==> config.mk <==
export PLATFORM = ihp-sg13g2
export DESIGN_NAME = avalon_pwm_multi_flat
export DESIGN_NICKNAME = d
export VERILOG_FILES = /design/src/rtl/avalon_pwm_multi_if.sv /design/src/rtl/avalon_pwm_multi.sv /design/src/flat_wrapper.sv
export SDC_FILE = /design/constraint.sdc
export NUM_CORES = 1
export LEC_CHECK = 0
export ABC_AREA = 1
export BUFFER_PORTS_ARGS = -buffer_cell sg13g2_buf_2
export CORE_MARGIN = 18
export CORE_UTILIZATION = 56
export CTS_BUF_LIST = sg13g2_buf_8
export CTS_CLUSTER_SIZE = 4
export DETAILED_ROUTE_END_ITERATION = 16
export PLACE_DENSITY = 0.89
export SLEW_MARGIN = 20
export SYNTH_ARGS = -nofsm -noshare
export SYNTH_HDL_FRONTEND = slang
export SYNTH_SLANG_ARGS = --single-unit
==> constraint.sdc <==
create_clock -name clk_clk -period 1.5 [get_ports clk_clk]
set_input_delay 0.15 -clock clk_clk [delete_from_list [all_inputs] [get_ports clk_clk]]
set_output_delay 0.15 -clock clk_clk [all_outputs]
set_load 0.005 [all_outputs]
==> src/rtl/avalon_pwm_multi_if.sv <==
// Avalon-MM slave bus bundle for avalon_pwm_multi (word addressed, 32-bit data).
// Latency: reads return on avs_readdata one cycle after avs_read.
// Backpressure: none; the slave accepts every read and write in one cycle.
interface avalon_pwm_multi_if #(
  parameter int ADDR_W = 5
);
  logic [ADDR_W-1:0] avs_address;
  logic              avs_write;
  logic [31:0]       avs_writedata;
  logic              avs_read;
  logic [31:0]       avs_readdata;

  modport master (
    output avs_address, avs_write, avs_writedata, avs_read,
    input  avs_readdata
  );

  modport slave (
    input  avs_address, avs_write, avs_writedata, avs_read,
    output avs_readdata
  );
endinterface

==> src/rtl/avalon_pwm_multi.sv <==
// Multi-channel PWM with one shared prescaled counter and shadow/active register sets.
// Latency: reads 1 cycle, writes visible next cycle, pwm_out lags cnt by 1 cycle.
// Backpressure: none; optional interrupt logic under AVALON_PWM_MULTI_IRQ_EN.
module avalon_pwm_multi #(
  parameter int CHANNELS = 8,
  parameter int CNT_W    = 16,
  parameter int PRE_W    = 8,
  parameter int ADDR_W   = 5
) (
  input  logic                clk_clk,
  input  logic                reset_reset_n,
  avalon_pwm_multi_if.slave   avs,
  output logic [CHANNELS-1:0] pwm_out,
  output logic                irq
);

  // Control and shadow set
  logic                en_q;
  logic [CNT_W-1:0]    period_sh_q;
  logic [PRE_W-1:0]    pre_sh_q;
  logic [CHANNELS-1:0] chen_sh_q;
  logic [CHANNELS-1:0] pol_sh_q;
  logic [CNT_W-1:0]    duty_sh_q [CHANNELS];

  // Active set, only ever loaded from the shadows on a commit
  logic [CNT_W-1:0]    period_act_q;
  logic [PRE_W-1:0]    pre_act_q;
  logic [CHANNELS-1:0] chen_act_q;
  logic [CHANNELS-1:0] pol_act_q;
  logic [CNT_W-1:0]    duty_act_q [CHANNELS];

  logic                pend_q, pend_d;
  logic [PRE_W-1:0]    pre_q, pre_d;
  logic [CNT_W-1:0]    cnt_q, cnt_d;
  logic [CHANNELS-1:0] pwm_q, pwm_d;
  logic [31:0]         rdata_q, rdata_d;

  logic                tick, wrap, commit;
  logic                wr_ctrl, wr_period, wr_pre, wr_chen, wr_pol, upd_req;
  logic [CHANNELS-1:0] wr_duty;
  logic [31:0]         wdata;

  assign wdata     = avs.avs_writedata;
  assign wr_ctrl   = avs.avs_write && (avs.avs_address == ADDR_W'(0));
  assign wr_period = avs.avs_write && (avs.avs_address == ADDR_W'(1));
  assign wr_pre    = avs.avs_write && (avs.avs_address == ADDR_W'(2));
  assign wr_chen   = avs.avs_write && (avs.avs_address == ADDR_W'(4));
  assign wr_pol    = avs.avs_write && (avs.avs_address == ADDR_W'(5));
  assign upd_req   = wr_ctrl && wdata[1];

  // Not every write-data bit lands in a register; fold them here on purpose.
  logic unused_wdata;
  assign unused_wdata = ^wdata;

  // Per-channel duty write strobes
  always_comb begin
    wr_duty = '0;
    for (int i = 0; i < CHANNELS; i++) begin
      wr_duty[i] = avs.avs_write && (avs.avs_address == ADDR_W'(6 + i));
    end
  end

  // Host-visible control bit and shadow registers
  always_ff @(posedge clk_clk or negedge reset_reset_n) begin
    if (!reset_reset_n) begin
      en_q        <= 1'b0;
      period_sh_q <= '0;
      pre_sh_q    <= '0;
      chen_sh_q   <= '0;
      pol_sh_q    <= '0;
      for (int i = 0; i < CHANNELS; i++) duty_sh_q[i] <= '0;
    end else begin
      if (wr_ctrl)   en_q        <= wdata[0];
      if (wr_period) period_sh_q <= wdata[CNT_W-1:0];
      if (wr_pre)    pre_sh_q    <= wdata[PRE_W-1:0];
      if (wr_chen)   chen_sh_q   <= wdata[CHANNELS-1:0];
      if (wr_pol)    pol_sh_q    <= wdata[CHANNELS-1:0];
      for (int i = 0; i < CHANNELS; i++) begin
        if (wr_duty[i]) duty_sh_q[i] <= wdata[CNT_W-1:0];
      end
    end
  end

  // A pending commit lands at a period wrap, or straight away when stopped.
  assign commit = pend_q && (wrap || !en_q);

  // PEND: a fresh UPD request beats a commit on the same edge, so an UPD that
  // coincides with a wrap waits for the next one.
  always_comb begin
    pend_d = pend_q;
    if (commit)  pend_d = 1'b0;
    if (upd_req) pend_d = 1'b1;
  end

  // Pending-commit flag register
  always_ff @(posedge clk_clk or negedge reset_reset_n) begin
    if (!reset_reset_n) pend_q <= 1'b0;
    else                pend_q <= pend_d;
  end

  // Active set loads from the shadows on the same edge that cnt returns to 0
  always_ff @(posedge clk_clk or negedge reset_reset_n) begin
    if (!reset_reset_n) begin
      period_act_q <= '0;
      pre_act_q    <= '0;
      chen_act_q   <= '0;
      pol_act_q    <= '0;
      for (int i = 0; i < CHANNELS; i++) duty_act_q[i] <= '0;
    end else if (commit) begin
      period_act_q <= period_sh_q;
      pre_act_q    <= pre_sh_q;
      chen_act_q   <= chen_sh_q;
      pol_act_q    <= pol_sh_q;
      for (int i = 0; i < CHANNELS; i++) duty_act_q[i] <= duty_sh_q[i];
    end
  end

  assign tick = en_q && (pre_q == pre_act_q);
  assign wrap = tick && (cnt_q == period_act_q);

  // Prescaler and period counter next state; both parked at 0 while disabled
  always_comb begin
    pre_d = pre_q;
    cnt_d = cnt_q;
    if (!en_q) begin
      pre_d = '0;
      cnt_d = '0;
    end else if (tick) begin
      pre_d = '0;
      cnt_d = (cnt_q == period_act_q) ? '0 : cnt_q + 1'b1;
    end else begin
      pre_d = pre_q + 1'b1;
    end
  end

  // Counter registers
  always_ff @(posedge clk_clk or negedge reset_reset_n) begin
    if (!reset_reset_n) begin
      pre_q <= '0;
      cnt_q <= '0;
    end else begin
      pre_q <= pre_d;
      cnt_q <= cnt_d;
    end
  end

  // Compare against the active duty; polarity flips the whole level, idle included
  always_comb begin
    pwm_d = '0;
    for (int i = 0; i < CHANNELS; i++) begin
      pwm_d[i] = (en_q && chen_act_q[i] && (cnt_q < duty_act_q[i])) ^ pol_act_q[i];
    end
  end

  // Registered PWM outputs
  always_ff @(posedge clk_clk or negedge reset_reset_n) begin
    if (!reset_reset_n) pwm_q <= '0;
    else                pwm_q <= pwm_d;
  end

  assign pwm_out = pwm_q;

`ifdef AVALON_PWM_MULTI_IRQ_EN
  logic ie_q;
  logic wrap_q, wrap_d;
  logic wr_status;

  assign wr_status = avs.avs_write && (avs.avs_address == ADDR_W'(3));

  // Sticky WRAP: write-1-to-clear, but a wrap on the same edge wins
  always_comb begin
    wrap_d = wrap_q;
    if (wr_status && wdata[1]) wrap_d = 1'b0;
    if (wrap)                  wrap_d = 1'b1;
  end

  // Interrupt enable and WRAP flag registers
  always_ff @(posedge clk_clk or negedge reset_reset_n) begin
    if (!reset_reset_n) begin
      ie_q   <= 1'b0;
      wrap_q <= 1'b0;
    end else begin
      if (wr_ctrl) ie_q <= wdata[2];
      wrap_q <= wrap_d;
    end
  end

  assign irq = wrap_q && ie_q;
`else
  assign irq = 1'b0;
`endif

  // Read mux; unused addresses and upper bits read 0, UPD always reads 0
  always_comb begin
    rdata_d = '0;
    if (avs.avs_address == ADDR_W'(0)) begin
      rdata_d[0] = en_q;
`ifdef AVALON_PWM_MULTI_IRQ_EN
      rdata_d[2] = ie_q;
`endif
    end
    if (avs.avs_address == ADDR_W'(1)) rdata_d[CNT_W-1:0]    = period_sh_q;
    if (avs.avs_address == ADDR_W'(2)) rdata_d[PRE_W-1:0]    = pre_sh_q;
    if (avs.avs_address == ADDR_W'(3)) begin
      rdata_d[0] = pend_q;
`ifdef AVALON_PWM_MULTI_IRQ_EN
      rdata_d[1] = wrap_q;
`endif
    end
    if (avs.avs_address == ADDR_W'(4)) rdata_d[CHANNELS-1:0] = chen_sh_q;
    if (avs.avs_address == ADDR_W'(5)) rdata_d[CHANNELS-1:0] = pol_sh_q;
    for (int i = 0; i < CHANNELS; i++) begin
      if (avs.avs_address == ADDR_W'(6 + i)) rdata_d[CNT_W-1:0] = duty_sh_q[i];
    end
  end

  // Read data register; holds its value between reads
  always_ff @(posedge clk_clk or negedge reset_reset_n) begin
    if (!reset_reset_n)    rdata_q <= '0;
    else if (avs.avs_read) rdata_q <= rdata_d;
  end

  assign avs.avs_readdata = rdata_q;

endmodule

==> src/flat_wrapper.sv <==
// flat-port wrapper written by rule: the top's interface ports become plain ports
module avalon_pwm_multi_flat 
#(
  parameter int CHANNELS = 8,
  parameter int CNT_W    = 16,
  parameter int PRE_W    = 8,
  parameter int ADDR_W   = 5
)
  (clk_clk, reset_reset_n, pwm_out, irq, avs_avs_address, avs_avs_write, avs_avs_writedata, avs_avs_read, avs_avs_readdata);
  avalon_pwm_multi_if #(.ADDR_W(ADDR_W)) avs_i ();
  input  logic clk_clk;
  input  logic reset_reset_n;
  output logic [CHANNELS-1:0] pwm_out;
  output logic irq;
  input wire logic [$bits(avs_i.avs_address)-1:0] avs_avs_address;
  input wire logic [$bits(avs_i.avs_write)-1:0] avs_avs_write;
  input wire logic [$bits(avs_i.avs_writedata)-1:0] avs_avs_writedata;
  input wire logic [$bits(avs_i.avs_read)-1:0] avs_avs_read;
  output wire logic [$bits(avs_i.avs_readdata)-1:0] avs_avs_readdata;
  assign avs_i.avs_address = avs_avs_address;
  assign avs_i.avs_write = avs_avs_write;
  assign avs_i.avs_writedata = avs_avs_writedata;
  assign avs_i.avs_read = avs_avs_read;
  assign avs_avs_readdata = avs_i.avs_readdata;
  avalon_pwm_multi #(.CHANNELS(CHANNELS), .CNT_W(CNT_W), .PRE_W(PRE_W), .ADDR_W(ADDR_W)) u_core (.clk_clk(clk_clk), .reset_reset_n(reset_reset_n), .avs(avs_i), .pwm_out(pwm_out), .irq(irq));
endmodule
### After elaboration in Yosys (flattened, before gate mapping)

Cells that the tools add are included.

| operators by class | value |
|---|---|
| add/sub/neg operators | 2 |
| multipliers | 0 |
| divide/modulo/power cells | 0 |
| $lt $le $gt $ge | 8 |
| equality and inequality tests | 16 |
| shift operators | 0 |
| multiplexer cells | 21 |
| bitwise operators | 8 |
| reduce and logical (&&, ||, !) cells | 37 |

Operator list:

| operator | count |
|---|---|
| 2-to-1 mux 16 bit | 12 |
| less-than comparator 16 bit | 8 |
| 2-to-1 mux 8 bit | 5 |
| logical AND 1 bit | 33 |
| equality test 5 x 4 -> 1 bit, second input constant | 6 |
| equality test 5 x 3 -> 1 bit, second input constant | 4 |
| adder 16 x 1 -> 16 bit, second input constant | 1 |
| equality test 16 bit | 1 |
| equality test 5 x 2 -> 1 bit, second input constant | 2 |
| adder 8 x 1 -> 8 bit, second input constant | 1 |
| equality test 8 bit | 1 |
| XOR 1 bit | 8 |
| equality test 5 x 1 -> 1 bit, second input constant | 1 |
| zero test 5 bit | 1 |
| 2-to-1 mux 1 bit | 4 |
| != test 2 bit, second input constant | 1 |
| nonzero test 2 bit | 1 |
| zero test 1 bit | 1 |
| logical OR 1 bit | 1 |

| storage, ports and cells | value |
|---|---|
| register bits | 386 |
| bits in latches | 0 |
| memory bits (writable) | 0 |
| memory bits (read-only) | 0 |
| input port bits | 41 |
| memories kept | 0 |

### Logic depth before layout (Yosys ltp)

Gate-level depths: netlist of run 1.

| logic depth | value |
|---|---|
| depth after elaboration | 15 |
| gate-level depth with buffers | 20 |

### Worst setup path after synthesis of run 1

OpenSTA, ideal clock, no wires.

| timing | value |
|---|---|
| path type | flip-flop to flip-flop |
| start | register u_core.cnt_q[10] |
| end | register u_core.duty_act_q[87] in the netlist's numbering |
| setup time | 0.122 ns |
| arrival | 1.286 ns |
| data required time | 1.378 ns |
| path slack | 0.091 ns |
| stages on the path, launching flop included | 15 |
| path buffers | 4 |
| period minus slack after synthesis | 1.409 ns |
| cell sequence | dfrbpq_1 > buf_8 > xnor2_1 > nand4_1 > nor4_2 > nand3_1 > nand2_2 > nand2_2 > inv_4 > nand2_2 > buf_8 > buf_16 > buf_16 > nor2_2 > a21oi_2 |

| on the way | value |
|---|---|
| word-level cells in the longest chain between the ends | 4 |

Ends and longest elaborated chain:

| what | RTL line | RTL |
|---|---|---|
| start, declared | avalon_pwm_multi.sv:34 | `logic [CNT_W-1:0] cnt_q, cnt_d;` |
| start signal, assigned | avalon_pwm_multi.sv:143 | `cnt_q <= cnt_d;` |
| equality test 16 bit | avalon_pwm_multi.sv:119 | `assign wrap = tick && (cnt_q == period_act_q);` |
| logical AND 1 bit | avalon_pwm_multi.sv:119 |  |
| logical OR 1 bit | avalon_pwm_multi.sv:85 | `assign commit = pend_q && (wrap \|\| !en_q);` |
| logical AND 1 bit | avalon_pwm_multi.sv:85 |  |
| end, declared | avalon_pwm_multi.sv:30 | `logic [CNT_W-1:0] duty_act_q [CHANNELS];` |

Every way passes these cells.
A chain may end at the register's enable or synchronous reset.

### Worst setup path after layout of run 1

| timing | value |
|---|---|
| start | register u_core.period_act_q[13] |
| end | register u_core.chen_act_q[4] |

| on the way | value |
|---|---|
| word-level cells in the longest chain between the ends | 4 |

Ends and longest elaborated chain:

| what | RTL line | RTL |
|---|---|---|
| start, declared | avalon_pwm_multi.sv:26 | `logic [CNT_W-1:0] period_act_q;` |
| start signal, assigned | avalon_pwm_multi.sv:110 | `period_act_q <= period_sh_q;` |
| equality test 16 bit | avalon_pwm_multi.sv:119 |  |
| logical AND 1 bit | avalon_pwm_multi.sv:119 |  |
| logical OR 1 bit | avalon_pwm_multi.sv:85 |  |
| logical AND 1 bit | avalon_pwm_multi.sv:85 |  |
| end signal, assigned | avalon_pwm_multi.sv:112 | `chen_act_q <= chen_sh_q;` |
| end, declared | avalon_pwm_multi.sv:28 | `logic [CHANNELS-1:0] chen_act_q;` |

Every way passes these cells.

==> flow_summary_export.csv, run 1 <==
group,metric,value,unit
detailed_routing,routedWlPerCell,50.2,µm
placement,place.gp.congestion,0.595,
timing,drv_fanout,1,
logic_synthesis,yosysTopAreaCell,"dfrbpq_1",
clock_tree,cts_buffers,114,
cells_and_area,layout.nets,2699,
worst_setup_path,arrival,2.45,ns
outcome,status,"finished with violations",
cells_and_area,stdcell_area,42500,µm²
cells_and_area,area_growth,19.7,%
floorplanning,core,62700,µm²
placement,dpl_cell_area,36900,µm²
timing,drv_slew,0,
detailed_routing,drc,0,
timing,fmax,0.445,GHz
placement,hpwl,66.6,mm
floorplanning,tapCellCount,0,
timing,worst_slew_margin_rel,0.773,
timing,fin_ws,-0.750,ns
global_route,grt_pass1_vias,20300,
timing,finalCriticalPeriod,2.25,ns
power,p_per_area,794,nW/µm²
clock_tree,clk_latency,0.37,ns
global_route,grt_pass1_wl,171,mm
logic_synthesis,syn-cell-area,35500,µm²
global_route,grt_max_degree,17,
worst_setup_path,cp_cell_sequence,"inv_1, a22oi_1, nand4_1, buf_2, nor4_2, nand3_1, nand2_2, nand2_2, inv_4, nand2_2, buf_1, buf_8, buf_2, o21ai_1",
logic_synthesis,ys_types,36,
worst_setup_path,end_kind,"flip-flop",
outcome,violations,"max-fanout violations, negative setup slack",
power,power.total,33.7,mW
worst_setup_path,crit_buf_inv,6,
floorplanning,rows,66,
worst_setup_path,critical-path-slowest-cell,"nor4_2",
floorplanning,die_y,288,µm
worst_setup_path,cp-start-kind,"flip-flop",
placement,portBuffers,48,
logic_synthesis,synthCells,2229,
cells_and_area,antenna_cells,0,
global_route,antenna_found_initial,0,
worst_setup_path,worstSetupPathType,"flip-flop to flip-flop",
clock_tree,cts_tree,"done",
clock_tree,path_clk_slew,0.03,ns
detailed_routing,drt_wl_total,134,mm
worst_hold_path,hp-class,"input port to flip-flop",
timing,final_hold_viol_count,0,
logic_synthesis,synthFlopType,"dfrbpq_1",
timing,rsz0062_at_grt,"yes",
run,maxCapViolCount,0,
global_route,grt.overflow.total,0,
timing,period_share,1.50,
logic_synthesis,ys_seq_area_frac,0.533,
logic_synthesis,synth_area_leaders,"dfrbpq_1 53%, nand2_1 10%, o21ai_1 8.4%, inv_1 4.0%, buf_16 3.5%",
detailed_routing,antenna_left,0,
worst_setup_path,cpPeakStageDelay,0.25,ns
floorplanning,dieArea,82800,µm²
timing,finalSetupViolCount,231,
logic_synthesis,yosysTopAreaCellShare,0.533,
timing,worst_pin_slew,0.569,ns
floorplanning,start_util,0.566,
clock_tree,htree_levels,4,
detailed_routing,first_pass_iters,9,
detailed_routing,drtIter0Drc,4605,
floorplanning,dieWidth,288,µm
floorplanning,ios,82,
clock_tree,numClockSinks,386,
worst_setup_path,timing.critical_path.mode_cell,"nand2_2",
logic_synthesis,ys_ff_latch,386,
detailed_routing,vias,23300,
logic_synthesis,yosys_warnings,1,
cells_and_area,final_layout_size_suffix_gt1_frac,0.225,
worst_setup_path,cp.required,1.70,ns
power,power.leakage,1740,nW
cells_and_area,fillers,2182,
worst_setup_path,critPathMaxFanout,7,
clock_tree,cts_max_path_buffers,3,
timing,skew,0.0213,ns
global_route,grt_usage,0.187,
clock_tree,clock_tree.root_cell,"buf_8",
worst_setup_path,crit_family,"simple AND/OR/NAND/NOR gates",
detailed_routing,vias_per_cell,8.73,
logic_synthesis,syn_area_per_cell,15.9,µm²
power,irDropWorstVdd,13.1,mV
==> where the power goes <==
part	total [mW]	switching, mW	internal, mW
clock	10.2	3.88	6.28
sequential	18.0	1.43	16.6
combinational	5.59	3.70	1.88
==> tightest hold or removal path: stages <==
cell     delay, ns
buf_2         0.06
inv_1         0.07
o21ai_1       0.08
==> per-layer routing <==
layer	routed length, µm	GRT usage	vias to the layer above
Metal5	3860	0.00168	-
Metal4	36500	0.0979	712
Metal3	47200	0.248	3789
Metal2	46700	0.427	10400
Metal1	-	-	8430
==> sequential cells by signal, indices dropped and copies added (netlist names) <==
register / cells
u_core.pre_q: 8
u_core.chen_act_q: 8
u_core.pend_q: 1
u_core.pol_act_q: 8
u_core.duty_act_q: 128
u_core.period_act_q: 16
u_core.period_sh_q: 16
u_core.pol_sh_q: 8
u_core.pre_sh_q: 8
u_core.avs.avs_readdata: 16
u_core.chen_sh_q: 8
u_core.duty_sh_q: 128
u_core.cnt_q: 16
u_core.en_q: 1
u_core.pwm_out: 8
u_core.pre_act_q: 8
==> worst paths after layout <==
| check | start | cells past startpoint | to | slack (ns) |
|---|---|---|---|---|
| worst max-delay path | u_core.period_act_q[13] | 14 | u_core.chen_act_q[4] | -0.75 |
| worst min-delay path | avs_avs_writedata[8] | 3 | u_core.duty_sh_q[8] | 0.05 |
| worst max register to register | u_core.period_act_q[13] | 14 | u_core.chen_act_q[4] | -0.75 |
| worst min register to register | u_core.pol_act_q[4] | 2 | u_core.pwm_out[4] | 0.29 |
| max in group asynchronous | reset_reset_n | 3 | u_core.duty_act_q[92] | 0.73 |
| min in group asynchronous | reset_reset_n | 2 | u_core.pre_act_q[5] | 0.30 |
==> metrics by stage <==
step           setup TNS (ns)  instances   util  hold slack, ns  setup slack (ns)
6_report              -116.96       2672  0.677          0.0525            -0.750
5_1_grt               -124.12       2672  0.677         0.00487            -0.822
4_1_cts                -47.91       2663  0.665         0.00976            -0.315
3_5_place_dp           -30.49       2505  0.589           0.283            -0.283
3_3_place_gp           -31.30       2505  0.589           0.273            -0.276
2_1_floorplan               0       2245      -           0.247            0.0915
==> cell type report <==
class	count	area [µm²]	area share
Clock inverter	1	7.26	0.000171
Multi-Input combinational cell	1413	13100	0.309
Timing Repair Buffer	458	5750	0.135
Tie cell	17	123	0.00290
Inverter	268	1520	0.0357
Clock buffer	129	3040	0.0716
Sequential cell	386	18900	0.445
==> synthesized netlist by cell type, types with 8 or more instances <==
master and number:
nand2_1 500, dfrbpq_1 386, o21ai_1 327, inv_1 259
nor2_1 134, a22oi_1 91, a21oi_1 74, buf_1 73
nor2_2 50, buf_2 36, nor3_1 34, nand3_1 30
buf_16 27, xnor2_1 25, nand4_1 22, a21oi_2 20
nor2b_1 19, nand2b_1 18, nor4_1 18, buf_8 17
a221oi_1 15, nand2_2 10, buf_4 8
==> cell families after synthesis <==
logic type | Yosys count | share of synthesized area
simple gates | 853 | 0.193
flops | 386 | 0.533
other cells | 1 | 0.000204
mux | 4 | 0.00204
xor+xnor | 27 | 0.0110
buf+inv | 429 | 0.115
compound gates | 529 | 0.145
==> layout by cell type, fill, tap and decap left out, types with 2 or more instances in the layout <==
cell	n
nand2_1	402
dfrbpq_1	383
o21ai_1	327
inv_1	257
buf_1	233
buf_8	172
nor2_1	111
nand2_2	108
buf_2	104
a22oi_1	91
nor2_2	73
a21oi_1	52
a21oi_2	42
buf_4	42
buf_16	31
nand3_1	30
nor3_1	26
xnor2_1	25
nand4_1	22
nand2b_1	18
nor2b_1	18
tielo	17
nor4_1	16
a221oi_1	15
nor3_2	9
inv_4	7
nand3b_1	6
nor4_2	5
dlygate4sd3_1	5
inv_2	4
and3_1	4
mux2_1	4
and2_1	3
dfrbpq_2	3
xor2_1	2
a21o_1	2
==> repair_timing <==
action	in CTS	in global routing
resized for setup	202	117
hold buffers	4	1
endpoints found under the hold margin	5	1
pin swaps	41	48
setup buffers	28	21
setup endpoints to repair	193	195
(Power assumes the default switching activity.)
==> run 2, diff against run 1 <==
--- a/config.mk
+++ b/config.mk
@@ -13,6 +13,7 @@
 export CTS_CLUSTER_SIZE = 4
 export DETAILED_ROUTE_END_ITERATION = 16
 export PLACE_DENSITY = 0.89
+export SKIP_LAST_GASP = 1
 export SLEW_MARGIN = 20
 export SYNTH_ARGS = -nofsm -noshare
 export SYNTH_HDL_FRONTEND = slang
==> run 2 against run 1 <==
The run still ends with max-fanout violations, negative setup slack unresolved. Power grew 0.49%. Die area is the same. Combinational power grew 1%. Largest power group unchanged.
==> flow_summary_export.csv, run 2 (synthesized netlist as in run 1, its figures left out) <==
group,metric,value,unit
worst_setup_path,arrival,2.48,ns
floorplanning,tapCellCount,0,
worst_hold_path,hp-class,"input port to flip-flop",
timing,skew,0.0225,ns
worst_setup_path,critPathMaxFanout,8,
detailed_routing,routedWlPerCell,51.9,µm
timing,fmax,0.440,GHz
timing,finalCriticalPeriod,2.27,ns
floorplanning,die_y,288,µm
clock_tree,numClockSinks,386,
cells_and_area,area_growth,20.8,%
worst_setup_path,cpPeakStageDelay,0.26,ns
global_route,grt_pass1_vias,20600,
placement,portBuffers,48,
worst_setup_path,cp.required,1.71,ns
detailed_routing,drtIter0Drc,4538,
timing,worst_slew_margin_rel,0.713,
detailed_routing,drt_wl_total,139,mm
floorplanning,start_util,0.566,
timing,drv_slew,0,
power,power.leakage,1730,nW
worst_setup_path,cp-start-kind,"flip-flop",
detailed_routing,vias_per_cell,8.87,
floorplanning,dieArea,82800,µm²
clock_tree,cts_tree,"done",
cells_and_area,layout.nets,2701,
worst_setup_path,cp_cell_sequence,"inv_1, a22oi_1, nand4_1, buf_2, nor4_2, nand3_1, nand2_2, nand2_2, inv_4, nand2_2, buf_8, buf_4, buf_16, buf_8, nand2_1, o21ai_1",
timing,worst_pin_slew,0.720,ns
floorplanning,dieWidth,288,µm
worst_setup_path,crit_buf_inv,7,
timing,rsz0062_at_grt,"yes",
worst_setup_path,cp_num_cells,16,
worst_setup_path,crit_family,"simple AND/OR/NAND/NOR gates",
worst_setup_path,critical-path-slowest-cell,"nand4_1",
outcome,status,"finished with violations",
timing,drv_fanout,1,
cells_and_area,antenna_cells,0,
detailed_routing,first_pass_iters,6,
timing,fin_ws,-0.770,ns
worst_setup_path,end_kind,"flip-flop",
placement,place.gp.congestion,0.595,
floorplanning,rows,66,
placement,dpl_cell_area,36900,µm²
power,p_per_area,791,nW/µm²
worst_setup_path,setup.worst_path.end,"u_core.duty_act_q[69]",
worst_setup_path,worstSetupPathType,"flip-flop to flip-flop",
clock_tree,cts_buffers,114,
clock_tree,htree_levels,4,
cells_and_area,final_cell_mix,"406 x nand2_1, 378 x dfrbpq_1, 327 x o21ai_1",
global_route,antenna_found_initial,0,
clock_tree,clock_tree.root_cell,"buf_8",
clock_tree,path_clk_slew,0.03,ns
detailed_routing,drc,0,
worst_setup_path,r2r_cells,16,
worst_setup_path,r2r_slack,-0.77,ns
global_route,grt_max_degree,17,
timing,period_share,1.51,
cells_and_area,final_common_cell,"nand2_1",
worst_setup_path,r2r_end,"u_core.duty_act_q[69]",
detailed_routing,vias,23700,
worst_setup_path,timing.critical_path.mode_cell,"nand2_2",
floorplanning,ios,82,
timing,hold-worst-slack,0.0271,ns
clock_tree,cts_max_path_buffers,3,
cells_and_area,reg_top3,"u_core.duty_act_q: 128 flops, u_core.duty_sh_q: 128 flops",
worst_setup_path,crit_start,"u_core.period_act_q[13]",
global_route,grt_pass1_wl,174,mm
timing,final_hold_viol_count,0,
floorplanning,core,62700,µm²
detailed_routing,antenna_left,0,
clock_tree,clk_latency,0.38,ns
placement,pre_cts_ws,-0.283,ns
timing,tns,-114.24,ns
outcome,violations,"max-fanout violations, negative setup slack",
run,maxCapViolCount,0,
global_route,grt_usage,0.189,
power,irDropWorstVdd,34.2,mV
timing,finalSetupViolCount,216,
cells_and_area,final_layout_size_suffix_gt1_frac,0.233,
cells_and_area,stdcell_area,42900,µm²
placement,hpwl,66.6,mm
global_route,grt.overflow.total,0,
worst_setup_path,r2r_start,"u_core.period_act_q[13]",
## run 2: layout make-up
class	count	area (µm²)
clock buffers	129	3040
clock inverters	1	7.26
fillers	2137	19900
inverters	268	1530
multi-input cells	1413	13100
flip-flops and latches	386	18900
tie cells	17	123
repair buffers	460	6150
## run 2: repair_timing
item | CTS | global route
gates resized for setup | 186 | 175
setup endpoints to repair | 193 | 195
pin swaps | 40 | 49
hold buffers | 4 | 0
hold endpoints to repair | 5 | 0
setup buffers | 28 | 24
## run 2: through the flow
stage               power (mW)  instances  utilization
floorplan                 19.6       2245            -
global placement          21.1       2505        0.589
detailed placement        21.4       2505        0.589
CTS                       31.6       2663        0.664
global route              34.1       2674        0.683
finish                    33.9       2674        0.683
## run 2: layer usage
| layer | wire length (µm) | vias to the layer above | GRT usage |
|---|---|---|---|
| Metal4 | 38200 | 713 | 0.102 |
| Metal3 | 47900 | 3957 | 0.252 |
| Metal2 | 47800 | 10600 | 0.428 |
| Metal5 | 4690 | - | 0.00356 |
| Metal1 | - | 8433 | - |
## run 2: power breakdown
group          internal, mW  switching [mW]  total [mW]
clock                  6.28            3.94        10.2
sequential             16.6            1.45        18.0
combinational          1.90            3.76        5.66
total                  24.8            9.15        33.9
## run 2: worst register-to-register path, delay by kind of cell (launching register included)
family,cells,stage delay [ns]
DFF,1,0.20
AOI/OAI and AO/OA,2,0.34
and+or+nand+nor,7,0.91
buffers and inverters,7,0.65
## run 2: worst min-delay path by stage
| stage | cells after the start | slack [ns] | from | end |
|---|---|---|---|---|
| after global placement | 2 | 0.27 | u_core.pol_act_q[2] | u_core.pwm_out[2] |
| final | 3 | 0.03 | avs_avs_writedata[8] | u_core.duty_sh_q[8] |
| after detailed placement | 2 | 0.28 | u_core.duty_sh_q[122] | u_core.duty_sh_q[122] |
| after global routing | 3 | -0.001 | avs_avs_writedata[8] | u_core.duty_sh_q[8] |
| after CTS | 3 | 0.01 | avs_avs_writedata[8] | u_core.duty_sh_q[8] |
| after floorplan | 0 | 0.25 | reset_reset_n | u_core.avs.avs_readdata[0] |
==> run 3, diff against run 2 <==
--- a/config.mk
+++ b/config.mk
@@ -8,11 +8,11 @@
 export ABC_AREA = 1
 export BUFFER_PORTS_ARGS = -buffer_cell sg13g2_buf_2
 export CORE_MARGIN = 18
-export CORE_UTILIZATION = 56
+export CORE_UTILIZATION = 62
 export CTS_BUF_LIST = sg13g2_buf_8
 export CTS_CLUSTER_SIZE = 4
 export DETAILED_ROUTE_END_ITERATION = 16
-export PLACE_DENSITY = 0.89
+export PLACE_DENSITY = 0.93
 export SKIP_LAST_GASP = 1
 export SLEW_MARGIN = 20
 export SYNTH_ARGS = -nofsm -noshare
==> constraint.sdc (replaced) <==
create_clock -name clk_clk -period 2.3 [get_ports clk_clk]
set_input_delay 0.23 -clock clk_clk [delete_from_list [all_inputs] [get_ports clk_clk]]
set_output_delay 0.23 -clock clk_clk [all_outputs]
set_load 0.005 [all_outputs]
==> run 3 against run 2 <==
The run ends with max-fanout violations unresolved. Via count down 17%. Maximum frequency up 4.5%. Non-clock buffer count decreased by 163. Die area fell by 8.5%. Final area fell by 10%. Utilization down 0.91 points. Critical path depth shrank 3. Critical endpoint is now u_core.duty_act_q[59].
==> flow_summary_export.csv, run 3 (synthesized netlist as in run 1, its figures left out) <==
group,metric,value,unit
outcome,status,"finished with violations",
outcome,violations,"max-fanout violations",
timing,period_share,0.945,
timing,finalCriticalPeriod,2.17,ns
clock_tree,cts_hold_repair.buffers,0,
global_route,grt_pass1_wl,143,mm
detailed_routing,first_pass_iters,5,
floorplanning,ios,82,
detailed_routing,vias_per_cell,7.85,
worst_setup_path,critPathMaxFanout,8,
detailed_routing,wl_metal4,18.1,mm
timing,worst_pin_slew,0.433,ns
power,irDropWorstVdd,8.71,mV
timing,fmax,0.460,GHz
detailed_routing,wl_metal3,38.6,mm
cells_and_area,area_growth,8.12,%
run,maxCapViolCount,0,
global_route,grt_max_degree,17,
detailed_routing,drtIter0Drc,2717,
worst_setup_path,cp-start-kind,"flip-flop",
detailed_routing,drc,0,
worst_setup_path,r2r_slack,0.13,ns
timing,drv_fanout,1,
timing,final_hold_viol_count,0,
floorplanning,die_y,275,µm
timing,fin_ws,0.127,ns
worst_setup_path,setup.worst_path.end,"u_core.duty_act_q[59]",
cells_and_area,layout.nets,2538,
placement,hpwl,63.5,mm
global_route,grt.overflow.total,0,
detailed_routing,metal2_length,39.0,mm
placement,portBuffers,48,
floorplanning,core,56900,µm²
cells_and_area,final_common_cell,"nand2_1",
placement,pre_cts_ws,0.286,ns
timing,tns,0,ns
power,power.leakage,1510,nW
clock_tree,htree_levels,4,
clock_tree,numClockSinks,386,
clock_tree,cts_buffers,114,
worst_hold_path,hp-class,"input port to flip-flop",
clock_tree,cts_setup_buffers,0,
cells_and_area,instances_no_fill,2511,
clock_tree,path_clk_slew,0.03,ns
power,p_per_area,534,nW/µm²
timing,finalSetupViolCount,0,
clock_tree,ctsResizeCount,0,
floorplanning,dieWidth,275,µm
placement,place.gp.congestion,0.527,
cells_and_area,antenna_cells,0,
detailed_routing,routedWlPerCell,38.7,µm
timing,skew,0.0164,ns
floorplanning,start_util,0.624,
floorplanning,dieArea,75800,µm²
detailed_routing,antenna_left,0,
cells_and_area,reg_top3,"u_core.duty_act_q: 128 flops, u_core.duty_sh_q: 128 flops",
clock_tree,cts_tree,"done",
floorplanning,rows,63,
timing,hold-worst-slack,0.0759,ns
timing,worst_slew_margin_rel,0.827,
worst_setup_path,r2r_end,"u_core.duty_act_q[59]",
power,power.total,20.5,mW
worst_setup_path,end_kind,"flip-flop",
detailed_routing,drt_wl_total,97.3,mm
detailed_routing,highest_layer,"Metal5",
worst_setup_path,arrival,2.37,ns
cells_and_area,final_layout_size_suffix_gt1_frac,0.115,
floorplanning,tapCellCount,0,
worst_setup_path,worstSetupPathType,"flip-flop to flip-flop",
clock_tree,cts_max_path_buffers,3,
worst_setup_path,cp.required,2.50,ns
clock_tree,clock_tree.root_cell,"buf_8",
cells_and_area,final_cell_mix,"500 x nand2_1, 386 x dfrbpq_1, 327 x o21ai_1",
timing,drv_slew,0,
worst_setup_path,crit_start,"u_core.cnt_q[13]",
placement,place_inst,2381,
clock_tree,clk_latency,0.36,ns
global_route,antenna_found_initial,0,
timing,rsz0062_at_grt,"no",
worst_setup_path,r2r_cells,13,
global_route,grt_usage,0.163,
global_route,grt_pass1_vias,18200,
detailed_routing,vias,19700,
worst_setup_path,r2r_start,"u_core.cnt_q[13]",
run 3: cell types whose count changed in the layout (fill, tap and decap cells not counted), sizes merged:
cell         delta
buf           -159
dlygate4sd3     -4
run 3: worst min-delay path by stage:
stage,slack (ns),start,end,cells past startpoint
5_1_grt,0.05,avs_avs_writedata[12],u_core.duty_sh_q[92],3
4_1_cts,0.05,avs_avs_writedata[9],u_core.duty_sh_q[25],3
2_1_floorplan,0.27,u_core.pol_act_q[2],u_core.pwm_out[2],2
3_3_place_gp,0.28,u_core.duty_sh_q[27],u_core.duty_sh_q[27],2
6_report,0.08,avs_avs_writedata[8],u_core.duty_sh_q[8],3
3_5_place_dp,0.28,u_core.duty_sh_q[41],u_core.duty_sh_q[41],2
run 3: metrics by stage:
| step | utilization | area, µm² |
|---|---|---|
| 6_report | 0.674 | 38400 |
| 3_5_place_dp | 0.621 | 35300 |
| 3_3_place_gp | 0.621 | 35300 |
| 4_1_cts | 0.674 | 38400 |
| 5_1_grt | 0.674 | 38400 |
| 2_1_floorplan | - | 35600 |
run 3: critical path, cell delays in order (launching register included):
cell and delay, ns:
dfrbpq_1 0.28, inv_4 0.10, a22oi_1 0.12, nand4_1 0.15, nor4_2 0.12, nand3_1 0.15
nand2_2 0.09, nand2_2 0.14, inv_4 0.07, nand2_2 0.13, buf_4 0.15, buf_1 0.16
buf_1 0.21, o21ai_1 0.15
run 3: per-layer routing:
metal	vias to the layer above	GRT usage
Metal1	8100	-
Metal5	-	0.00311
Metal2	9067	0.393
Metal4	199	0.0478
Metal3	2357	0.232
run 3: final cells by class:
class	count	area, µm²
fillers	2145	18500
clock inverters	1	7.26
multi-input cells	1413	12500
clock buffers	129	3040
inverters	268	1500
repair buffers	297	2310
tie cells	17	123
flip-flops and latches	386	18900
run 3: report_power, final:
part	switching, mW	internal (mW)
sequential	0.766	10.8
combinational	1.72	0.822
clock	2.29	4.09
total	4.77	15.7
